[config.mk]
export PLATFORM = ihp-sg13g2
export DESIGN_NAME = mem_arbiter
export DESIGN_NICKNAME = d
export VERILOG_FILES = /design/src/rtl/mem_arbiter.sv
export SDC_FILE = /design/constraint.sdc
export NUM_CORES = 1
export LEC_CHECK = 0
export BUFFER_PORTS_ARGS = -buffer_cell sg13g2_buf_2
export CAP_MARGIN = 30
export CELL_PAD_IN_SITES_DETAIL_PLACEMENT = 1
export CELL_PAD_IN_SITES_GLOBAL_PLACEMENT = 1
export CORE_ASPECT_RATIO = 0.9
export CORE_MARGIN = 22
export CORE_UTILIZATION = 33
export CTS_CLUSTER_DIAMETER = 60
export DETAILED_ROUTE_END_ITERATION = 12
export HOLD_SLACK_MARGIN = 0.1
export MAX_ROUTING_LAYER = Metal4
export PLACE_DENSITY = 0.92
export SKIP_LAST_GASP = 1
export SYNTH_ARGS = -nofsm -noshare
export SYNTH_HDL_FRONTEND = slang
export SYNTH_SLANG_ARGS = --single-unit
[constraint.sdc]
create_clock -name CLK -period 1.21 [get_ports CLK]
set_clock_uncertainty 0.05 [all_clocks]
set_input_delay 0.0605 -clock CLK [delete_from_list [all_inputs] [get_ports CLK]]
set_output_delay 0.0605 -clock CLK [all_outputs]
set_load 0.005 [all_outputs]
[src/rtl/mem_arbiter.sv]
// mem_arbiter: grants a single variable-latency RAM port to either the
// instruction-fetch requester or the data requester, one transaction at a
// time. Data has priority; a streak counter forces an instruction grant after
// MAX_DSTREAK consecutive data completions while a fetch is waiting.
module mem_arbiter #(
   parameter int MAX_DSTREAK = 4,
   parameter int CW          = $clog2(MAX_DSTREAK + 1)
) (
   input  logic        CLK,
   input  logic        nRST,
   // instruction side
   input  logic        iREN,
   input  logic [31:0] iaddr,
   output logic        iwait,
   output logic [31:0] iload,
   // data side
   input  logic        dREN,
   input  logic        dWEN,
   input  logic [31:0] daddr,
   input  logic [31:0] dstore,
   output logic        dwait,
   output logic [31:0] dload,
   // RAM side
   output logic        ramREN,
   output logic        ramWEN,
   output logic [31:0] ramaddr,
   output logic [31:0] ramstore,
   input  logic [31:0] ramload,
   input  logic [1:0]  ramstate,
   output logic        err
);

   localparam logic [1:0]    RAM_FREE   = 2'd0;
   localparam logic [1:0]    RAM_BUSY   = 2'd1;
   localparam logic [1:0]    RAM_ACCESS = 2'd2;
   localparam logic [1:0]    RAM_ERROR  = 2'd3;
   localparam logic [CW-1:0] DMAX       = CW'(MAX_DSTREAK);

   typedef enum logic [1:0] {IDLE = 2'd0, IGNT = 2'd1, DGNT = 2'd2} state_t;

   state_t        state, next_state;
   logic [CW-1:0] dstreak, next_dstreak;
   logic [31:0]   lat_addr, lat_store;
   logic          lat_wr;
   logic          done, fail;

   // increment that sticks at the streak limit
   function automatic logic [CW-1:0] sat_inc(input logic [CW-1:0] v);
      return (v >= DMAX) ? DMAX : v + 1'b1;
   endfunction

   assign done = (ramstate == RAM_ACCESS);
   assign fail = (ramstate == RAM_ERROR);

   // next-state and streak-counter update
   always_comb begin
      next_state   = state;
      next_dstreak = dstreak;
      unique case (state)
         IDLE: begin
            if ((dREN || dWEN) && !(iREN && dstreak == DMAX))
               next_state = DGNT;
            else if (iREN)
               next_state = IGNT;
         end
         IGNT: begin
            if (done) begin
               next_state   = IDLE;
               next_dstreak = '0;
            end else if (fail) begin
               next_state = IDLE;
            end
         end
         DGNT: begin
            if (done) begin
               next_state   = IDLE;
               next_dstreak = iREN ? sat_inc(dstreak) : '0;
            end else if (fail) begin
               next_state = IDLE;
            end
         end
         default: next_state = IDLE;
      endcase
   end

   // state, streak, sticky error and the owner's latched request
   always_ff @(posedge CLK) begin
      if (!nRST) begin
         state     <= IDLE;
         dstreak   <= '0;
         err       <= 1'b0;
         lat_addr  <= '0;
         lat_store <= '0;
         lat_wr    <= 1'b0;
      end else begin
         state   <= next_state;
         dstreak <= next_dstreak;
         if (state != IDLE && fail)
            err <= 1'b1;
         if (state == IDLE && next_state == DGNT) begin
            lat_addr  <= daddr;
            lat_store <= dstore;
            lat_wr    <= dWEN;
         end else if (state == IDLE && next_state == IGNT) begin
            lat_addr  <= iaddr;
            lat_store <= dstore;
            lat_wr    <= 1'b0;
         end
      end
   end

   // RAM drive and per-requester completion signals
   always_comb begin
      ramREN   = (state == IGNT) || (state == DGNT && !lat_wr);
      ramWEN   = (state == DGNT) && lat_wr;
      ramaddr  = lat_addr;
      ramstore = lat_store;
      iwait    = !(state == IGNT && done);
      dwait    = !(state == DGNT && done);
      iload    = (state == IGNT && done) ? ramload : '0;
      dload    = (state == DGNT && done && !lat_wr) ? ramload : '0;
   end

endmodule

==> results of run 1 <==
[stage by stage]
| step | area, um2 | setup slack (ns) | total power [mW] |
|---|---|---|---|
| 2_1_floorplan | 7370 | 0.182 | 3.88 |
| 3_3_place_gp | 10100 | 0.0299 | 4.36 |
| 3_5_place_dp | 10100 | 0.00421 | 4.40 |
| 4_1_cts | 13100 | -0.0701 | 7.52 |
| 5_1_grt | 13900 | -0.190 | 8.12 |
| 6_report | 13900 | -0.108 | 7.88 |
[tightest hold or removal path, cell delays in order]
cell	delay [ns]
buf_2	0.08
nand2_2	0.07
buf_8	0.10
a21oi_2	0.08
a221oi_1	0.06
[registers in the layout, indices dropped and copies added, names as in the netlist]
name and count:
dstreak 3, state 2, ramstore 32, lat_wr 1, ramaddr 32, err 1
[metal layers]
metal | up-vias | track usage [%]
Metal5 | - | -
Metal4 | 0 | 0.349
Metal3 | 228 | 16.6
Metal2 | 2751 | 33.0
Metal1 | 2581 | -
[layout make-up]
| class | count | area, um2 |
|---|---|---|
| inverters | 40 | 220 |
| clock buffers | 17 | 749 |
| fillers | 1395 | 6710 |
| flip-flops and latches | 71 | 3490 |
| clock inverters | 9 | 49.0 |
| repair buffers | 480 | 5860 |
| tie cells | 71 | 515 |
| multi-input cells | 301 | 3050 |
[power groups by stage]
| stage | registers, mW | logic (mW) | clock network (mW) |
|---|---|---|---|
| floorplan | 3.51 | 0.371 | 0 |
| global placement | 3.51 | 0.850 | 0 |
| global route | 3.53 | 1.62 | 2.97 |
| finish | 3.52 | 1.52 | 2.84 |
| detailed placement | 3.52 | 0.871 | 0 |
| CTS | 3.50 | 1.17 | 2.86 |
[cell families after synthesis]
group,after synthesis,share of synthesized area [%]
flip-flops,71,50.7
other,1,0.106
AO/OA/AOI/OAI,140,21.3
AND/OR/NAND/NOR,159,19.5
buffers and inverters,76,7.91
multiplexers,2,0.529
[layout by cell type (no fill, tap or decap)]
master	instances
a21o_1	2
a21oi_1	40
a21oi_2	27
a221oi_1	33
a22oi_1	1
and2_1	66
and3_1	1
buf_1	50
buf_16	29
buf_2	281
buf_4	10
buf_8	22
dfrbpq_1	67
dfrbpq_2	4
dlygate4sd3_1	105
inv_1	48
inv_2	1
mux2_1	2
nand2_1	55
nand2_2	11
nand2b_1	3
nand2b_2	1
nand3_1	3
nand3b_1	1
nand4_1	1
nor2_1	3
nor2_2	4
nor2b_1	1
nor2b_2	3
nor3_1	3
nor3_2	1
nor4_2	1
o21ai_1	37
or2_1	1
tiehi	71
[path summary, 6_finish.rpt]
path              slack, ns          from           end  cells past startpoint
setup reg to reg      -0.09      state[0]   ramaddr[10]                      8
setup / recovery      -0.11      state[0]        ramWEN                      9
hold reg to reg        0.26  ramstore[16]  ramstore[16]                      2
hold / removal         0.15          iREN   ramaddr[31]                      5
[timing repair]
item / CTS / global route
resized for setup: 41 / 105
hold buffers: 105 / 0
setup buffers: 26 / 22
pin swaps: 35 / 30
endpoints found under the hold margin: 71 / 0
endpoints found under the setup margin: 75 / 135
==> flow_summary.toml, run 1 <==
[routing]
vias = 5560
wl_um = 34900
drc = 0
routed_via_density = 5.62
route.metal4.wl_um = 1970
drt_iter0_markers = 447
drt_first_pass_iters = 5
routedWlPerCell_um = 35.3
top_layer_used = "Metal4"
ant_nets = 0
metal3WireLength_um = 13700
wl_metal2_um = 19200

[die]
core_um2 = 20600
num_rows = 36
die_h_um = 181
tapCellCount = 0
die-area_um2 = 35400
io_pins = 268
die_w_um = 196
initial_core_util_pct = 33.2

[pwr]
p_clk_share_pct = 36.0
power.leakage_nw = 444
power.switching_mw = 1.61
power_density_nw_per_um2 = 566
seq_power_share_pct = 44.6
pwr-share-comb_pct = 19.3
peakVddDrop_mv = 7.59
p_sw_share_pct = 20.4
internal_power_mw = 6.28

[yosys]
yosysTopAreaCell = "dfrbpq_1"
synthFlopType = "dfrbpq_1"
synth_area_um2 = 6860
ys_seq_elements = 71
synth_cell_type_count = 27
yosys-top-cells-count = "dfrbpq_1 (71), a21oi_1 (67), and2_1 (66), nand2_1 (66), inv_1 (40)"
yosys-top-cells-area = "dfrbpq_1 (51%), a21oi_1 (8.9%), and2_1 (8.7%)"
synth_cells = 449
synth.most_common_cell = "dfrbpq_1"
yosys_warnings = 1
syn_avg_cell_area_um2 = 15.3
yosysTopAreaCellShare_pct = 50.7
ys_seq_area_share_pct = 50.7

[worst_setup_path]
worst_ep_arrival_time_ns = 1.21
crit_chain = "buf_8 > nor2b_2 > buf_1 > buf_1 > buf_1 > buf_1 > buf_1 > and2_1 > buf_2"
cpMostUsedCell = "buf_1"
path_max_fanout = 4
path_buf_inv = 7
end_kind = "output pin"
critPathTopFamily = "buffers and inverters"
slowest_stage = "dfrbpq_2"
worst_setup_path_start_kind = "flop"
max_stage_delay_ns = 0.19
required_ns = 1.10
critPathKind = "flop to output pin"

[cts]
clock_sinks = 71
clockBufferDepth = 2
ctsHtreeMaxLevel = 4
cts_tree = "built"
root_buffer = "buf_8"
cts_made_buffers = 17
clk_latency_ns = 0.29
clk_pin_slew_ns = 0.03

[timing]
setup_tns_ns = -5.16
final.min_clock_period_ns = 1.32
timing.fmax_mhz = 759
period_share_pct = 109
hold_ws_ns = 0.155
setup_slack_ns = -0.108
drv_slew = 0
finalHoldViolations = 0
worst_pin_slew_ns = 0.211
drv_fanout = 1
setup_viol = 92
rsz0062_at_grt = "true"
relSlewSlack_pct = 91.6

[finish]
diodes = 0
fin_cells = 989
final_util_pct = 67.5
area_growth_pct = 103
drive_above_1_share_pct = 39.9
fin_nets = 1117

[run]
max_cap_viol_count = 0

[placed_design]
post-dp-hpwl_um = 20600
post-place-cells = 817
io_buffers = 267
gp_congestion = 0.817

[hold_path]
hold_class = "input port to flop"

[grt]
grt_max_degree = 17
grt_pass1_vias = 5502
antenna_found_initial = 0
track_usage_pct = 16.6
grt.overflow.total = 0
grt_pass1_wl_um = 47000

[outcome]
status = "finished with violations"
failed_checks = "fanout limit, setup timing"
(Power assumes the default switching activity.)
==> run 2, diff against run 1 <==
--- a/constraint.sdc
+++ b/constraint.sdc
@@ -4,2 +4,2 @@
 set_output_delay 0.0605 -clock CLK [all_outputs]
-set_load 0.005 [all_outputs]
+set_load 0.01 [all_outputs]
==> run 2 against run 1 <==
  * The flow still finishes with violations (fanout limit, setup timing)
  * Flip-flop and latch count unchanged
  * Clock power about the same
  * Worst setup slack improved by 0.0017 ns
  * Via count shrank 1.2%
  * Utilization fell by 2.4 points
  * Sequential share of layout area is 0.93 points higher
  * Register-to-register slack about the same
==> flow_summary.toml, run 2 (synthesized netlist as in run 1, its figures left out) <==
[timing]
setup_tns_ns = -5.34
worst_pin_slew_ns = 0.214
setup_viol = 76
setup_slack_ns = -0.106
relSlewSlack_pct = 91.5
timing.fmax_mhz = 760
rsz0062_at_grt = "true"
drv_fanout = 1
drv_slew = 0
final.min_clock_period_ns = 1.32
period_share_pct = 109
finalHoldViolations = 0

[placed_design]
pre_cts_ws_ns = -0.0345
io_buffers = 267
gp_congestion = 0.824
post-dp-hpwl_um = 20700

[grt]
grt.overflow.total = 0
antenna_found_initial = 0
grt_max_degree = 17
grt_pass1_vias = 5509
track_usage_pct = 16.4
grt_pass1_wl_um = 46200

[routing]
routedWlPerCell_um = 34.8
drc = 0
route.metal4.wl_um = 2350
wl_metal2_um = 18200
drt_iter0_markers = 404
drt_first_pass_iters = 4
ant_nets = 0
vias = 5493
metal3WireLength_um = 13400
routed_via_density = 5.63
wl_um = 34000

[worst_setup_path]
worst_setup_path_start_kind = "flop"
max_stage_delay_ns = 0.19
slowest_stage = "dfrbpq_2"
worst_ep_arrival_time_ns = 1.21
cpMostUsedCell = "buf_2"
critPathKind = "flop to output pin"
crit_chain = "buf_2 > nand2b_2 > nor2_2 > buf_8 > buf_2 > and2_1 > buf_2"
required_ns = 1.10
end_kind = "output pin"
path_max_fanout = 7

[cts]
root_buffer = "buf_8"
clock_sinks = 71
cts_made_buffers = 17
clk_pin_slew_ns = 0.03
clockBufferDepth = 2
clk_latency_ns = 0.29
cts_tree = "built"
ctsHtreeMaxLevel = 4

[finish]
area_growth_pct = 95.7
final_cell_mix = "buf_2 (282), dlygate4sd3_1 (104), tiehi (71), dfrbpq_1 (67), and2_1 (66)"
diodes = 0
final_util_pct = 65.1
final_common_cell = "buf_2"
nFillCells = 1394
fin_nets = 1103
drive_above_1_share_pct = 37.2

[pwr]
power.leakage_nw = 472
power_mw = 7.79
power_density_nw_per_um2 = 580
peakVddDrop_mv = 8.68

[die]
tapCellCount = 0
die_h_um = 181
core_um2 = 20600
initial_core_util_pct = 33.2
num_rows = 36
io_pins = 268
die_w_um = 196
die-area_um2 = 35400

[outcome]
failed_checks = "fanout limit, setup timing"
status = "finished with violations"

[hold_path]
hold_class = "input port to flop"

[run]
max_cap_viol_count = 0
## run 2: worst max-delay path: cells and delay by family (launching register included)
family	cells	cell delay (ns)
buffers and inverters	4	0.39
flip-flops	1	0.19
AND/OR/NAND/NOR	3	0.32
## run 2: per-stage QoR
stage | cells | cell area (um2) | hold slack (ns)
after floorplan | 519 | 7370 | 0.0970
after global placement | 818 | 10100 | 0.181
after detailed placement | 818 | 10100 | 0.188
after CTS | 957 | 12900 | 0.104
after global routing | 975 | 13400 | 0.145
final | 975 | 13400 | 0.161
## run 2: power by group
part / internal [mW] / total, mW / switching (mW)
registers: 3.43 / 3.52 / 0.0870
logic: 0.744 / 1.41 / 0.667
clock network: 2.00 / 2.86 / 0.863
total: 6.17 / 7.79 / 1.62
## run 2: layer usage
| metal | vias up | track usage [%] | share of wire (%) |
|---|---|---|---|
| Metal5 | - | - | 0 |
| Metal4 | 0 | 0.936 | 6.9 |
| Metal3 | 248 | 16.4 | 40 |
| Metal2 | 2687 | 32.0 | 54 |
| Metal1 | 2558 | - | - |
## run 2: final cells by class
class	count	area, um2	area share, %
clock inverters	9	49.0	0.365
flip-flops and latches	71	3490	26.0
repair buffers	466	5480	40.8
clock buffers	17	749	5.58
inverters	40	218	1.62
multi-input cells	301	2930	21.8
tie cells	71	515	3.84
## run 2: timing repair
action                                  CTS  global route
endpoints found under the setup margin   93           129
hold buffers                            106             1
setup buffers                             7            21
pin swaps                                18            27
gates resized for setup                  33            65
endpoints found under the hold margin    71             1
## run 2: path summary, 6_finish.rpt
check / from / end / slack [ns] / cells past startpoint
worst max register to register: state[0] / dstreak[2] / -0.08 / 6
worst max-delay path: state[1] / iload[13] / -0.11 / 7
worst min-delay path: ramstate[1] / dstreak[2] / 0.16 / 5
worst min register to register: ramstore[24] / ramstore[24] / 0.26 / 2
==> run 3, diff against run 2 <==
Settings changed: CORE_MARGIN 22 to 25, CORE_UTILIZATION 33 to 29, PLACE_DENSITY 0.92 to 0.86.
Clock period 1.21 ns to 1.1 ns, I/O delays scaled along.
==> run 3 against run 2 <==
  * The run still ends with fanout limit, setup timing unresolved
  * Clock power grew 12%
  * Utilization shrank 0.81 points
  * Largest cell class unchanged
  * First-iteration DRC count shrank 10%
==> flow_summary.toml, run 3 (synthesized netlist as in run 1, its figures left out) <==
[outcome]
status = "finished with violations"
failed_checks = "fanout limit, setup timing"

[die]
core_um2 = 23200
die-area_um2 = 41600
tapCellCount = 0
initial_core_util_pct = 29.6
io_pins = 268
die_h_um = 196
die_w_um = 212
num_rows = 38

[cts]
cts_tree = "built"
ctsHtreeMaxLevel = 4
clk_latency_ns = 0.29
clockBufferDepth = 2
root_buffer = "buf_8"
cts_made_buffers = 17
clock_sinks = 71
clk_pin_slew_ns = 0.03

[pwr]
power.leakage_nw = 578
power_mw = 9.05
power_density_nw_per_um2 = 608
peakVddDrop_mv = 7.46

[worst_setup_path]
critPathTopFamily = "buffers and inverters"
required_ns = 1.17
max_stage_delay_ns = 0.20
slowest_stage = "a221oi_1"
worst_ep_arrival_time_ns = 1.46
path_buf_inv = 5
ff2ff_setup_slack_ns = -0.29
path_max_fanout = 8
worst_setup_path_start_kind = "flop"
crit_chain = "buf_2 > or2_1 > buf_2 > buf_8 > nor2_2 > buf_8 > buf_16 > nand2_1 > a221oi_1"
critPathKind = "flop to flop"
end_kind = "flop"

[grt]
grt_pass1_vias = 5661
grt_max_degree = 17
antenna_found_initial = 0
grt_pass1_wl_um = 48600
grt.overflow.total = 0
track_usage_pct = 14.6

[timing]
worst_pin_slew_ns = 0.243
timing.fmax_mhz = 720
relSlewSlack_pct = 90.3
final.min_clock_period_ns = 1.39
rsz0062_at_grt = "true"
finalHoldViolations = 0
drv_fanout = 1
setup_viol = 134
setup_slack_ns = -0.289
drv_slew = 0
period_share_pct = 126

[routing]
drc = 0
drt_iter0_markers = 362
ant_nets = 0
drt_first_pass_iters = 4
routedWlPerCell_um = 36.1
vias = 5557
routed_via_density = 5.50
wl_um = 36500

[finish]
fin_cells = 1010
diodes = 0
fin_area_um2 = 14900
final_cell_mix = "buf_2 (293), dlygate4sd3_1 (104), dfrbpq_1 (71), tiehi (71), and2_1 (66)"
final_common_cell = "buf_2"
area_growth_pct = 117
fin_nets = 1138
drive_above_1_share_pct = 47.5

[placed_design]
post-place-cells = 835
io_buffers = 267
placed_cell_area_um2 = 10400
gp_congestion = 0.801
pre_cts_ws_ns = -0.304
post-dp-hpwl_um = 22100

[run]
max_cap_viol_count = 0

[hold_path]
hold_class = "input port to flop"
run 3: cell count changes in the layout (fill, tap and decap cells not counted), moves of 10 or more:
| cell | delta |
|---|---|
| a21oi_1 | -34 |
| a21oi_2 | +34 |
| buf_16 | +18 |
| buf_2 | +11 |
| buf_8 | +10 |
| nand2_1 | -53 |
| nand2_2 | +53 |
run 3: per-stage QoR:
| stage | hold slack (ns) | TNS [ns] | util (%) |
|---|---|---|---|
| after floorplan | 0.0915 | 0 | - |
| after global placement | 0.178 | -1.59 | 44.8 |
| after detailed placement | 0.179 | -5.21 | 44.9 |
| after CTS | 0.102 | -20.53 | 60.6 |
| after global routing | 0.155 | -36.17 | 64.3 |
| final | 0.138 | -26.88 | 64.3 |
run 3: power by group:
group | total [mW] | switching [mW] | internal (mW)
Combinational | 1.97 | 0.854 | 1.12
Sequential | 3.87 | 0.0994 | 3.77
Clock | 3.21 | 1.01 | 2.20
run 3: final timing paths:
check,start,endpoint,cells after the start
max,state[1],ramaddr[5],9
min,iREN,ramaddr[30],5
max reg2reg,state[1],ramaddr[5],9
min reg2reg,ramstore[29],ramstore[29],2
run 3: area by class of cell:
class                      count  area (um2)
sequential                    71        3480
tie                           71         515
timing repair buffer         501        6570
clock inverter                 9        49.0
clock buffer                  17         749
inverter                      40         230
multi-input combinational    301        3290
fill                        1491        8280
run 3: worst min-delay path, delay by kind of cell:
family / cells / cell delay, ns
buffers and inverters: 2 / 0.16
and+or+nand+nor: 3 / 0.23
run 3: per-layer routing:
layer   vias to the layer above  track usage (%)  routed length [um]
Metal1                     2623                -                   -
Metal2                     2719             27.8               19700
Metal3                      215             14.9               14400
Metal4                        0            0.984                2370
Metal5                        -                -                   0
run 3: what timing repair did:
action	CTS	global route
hold buffers	104	0
endpoints found under the hold margin	71	0
gates resized for setup	114	128
setup buffers	39	29
endpoints found under the setup margin	108	137
pin swaps	122	68
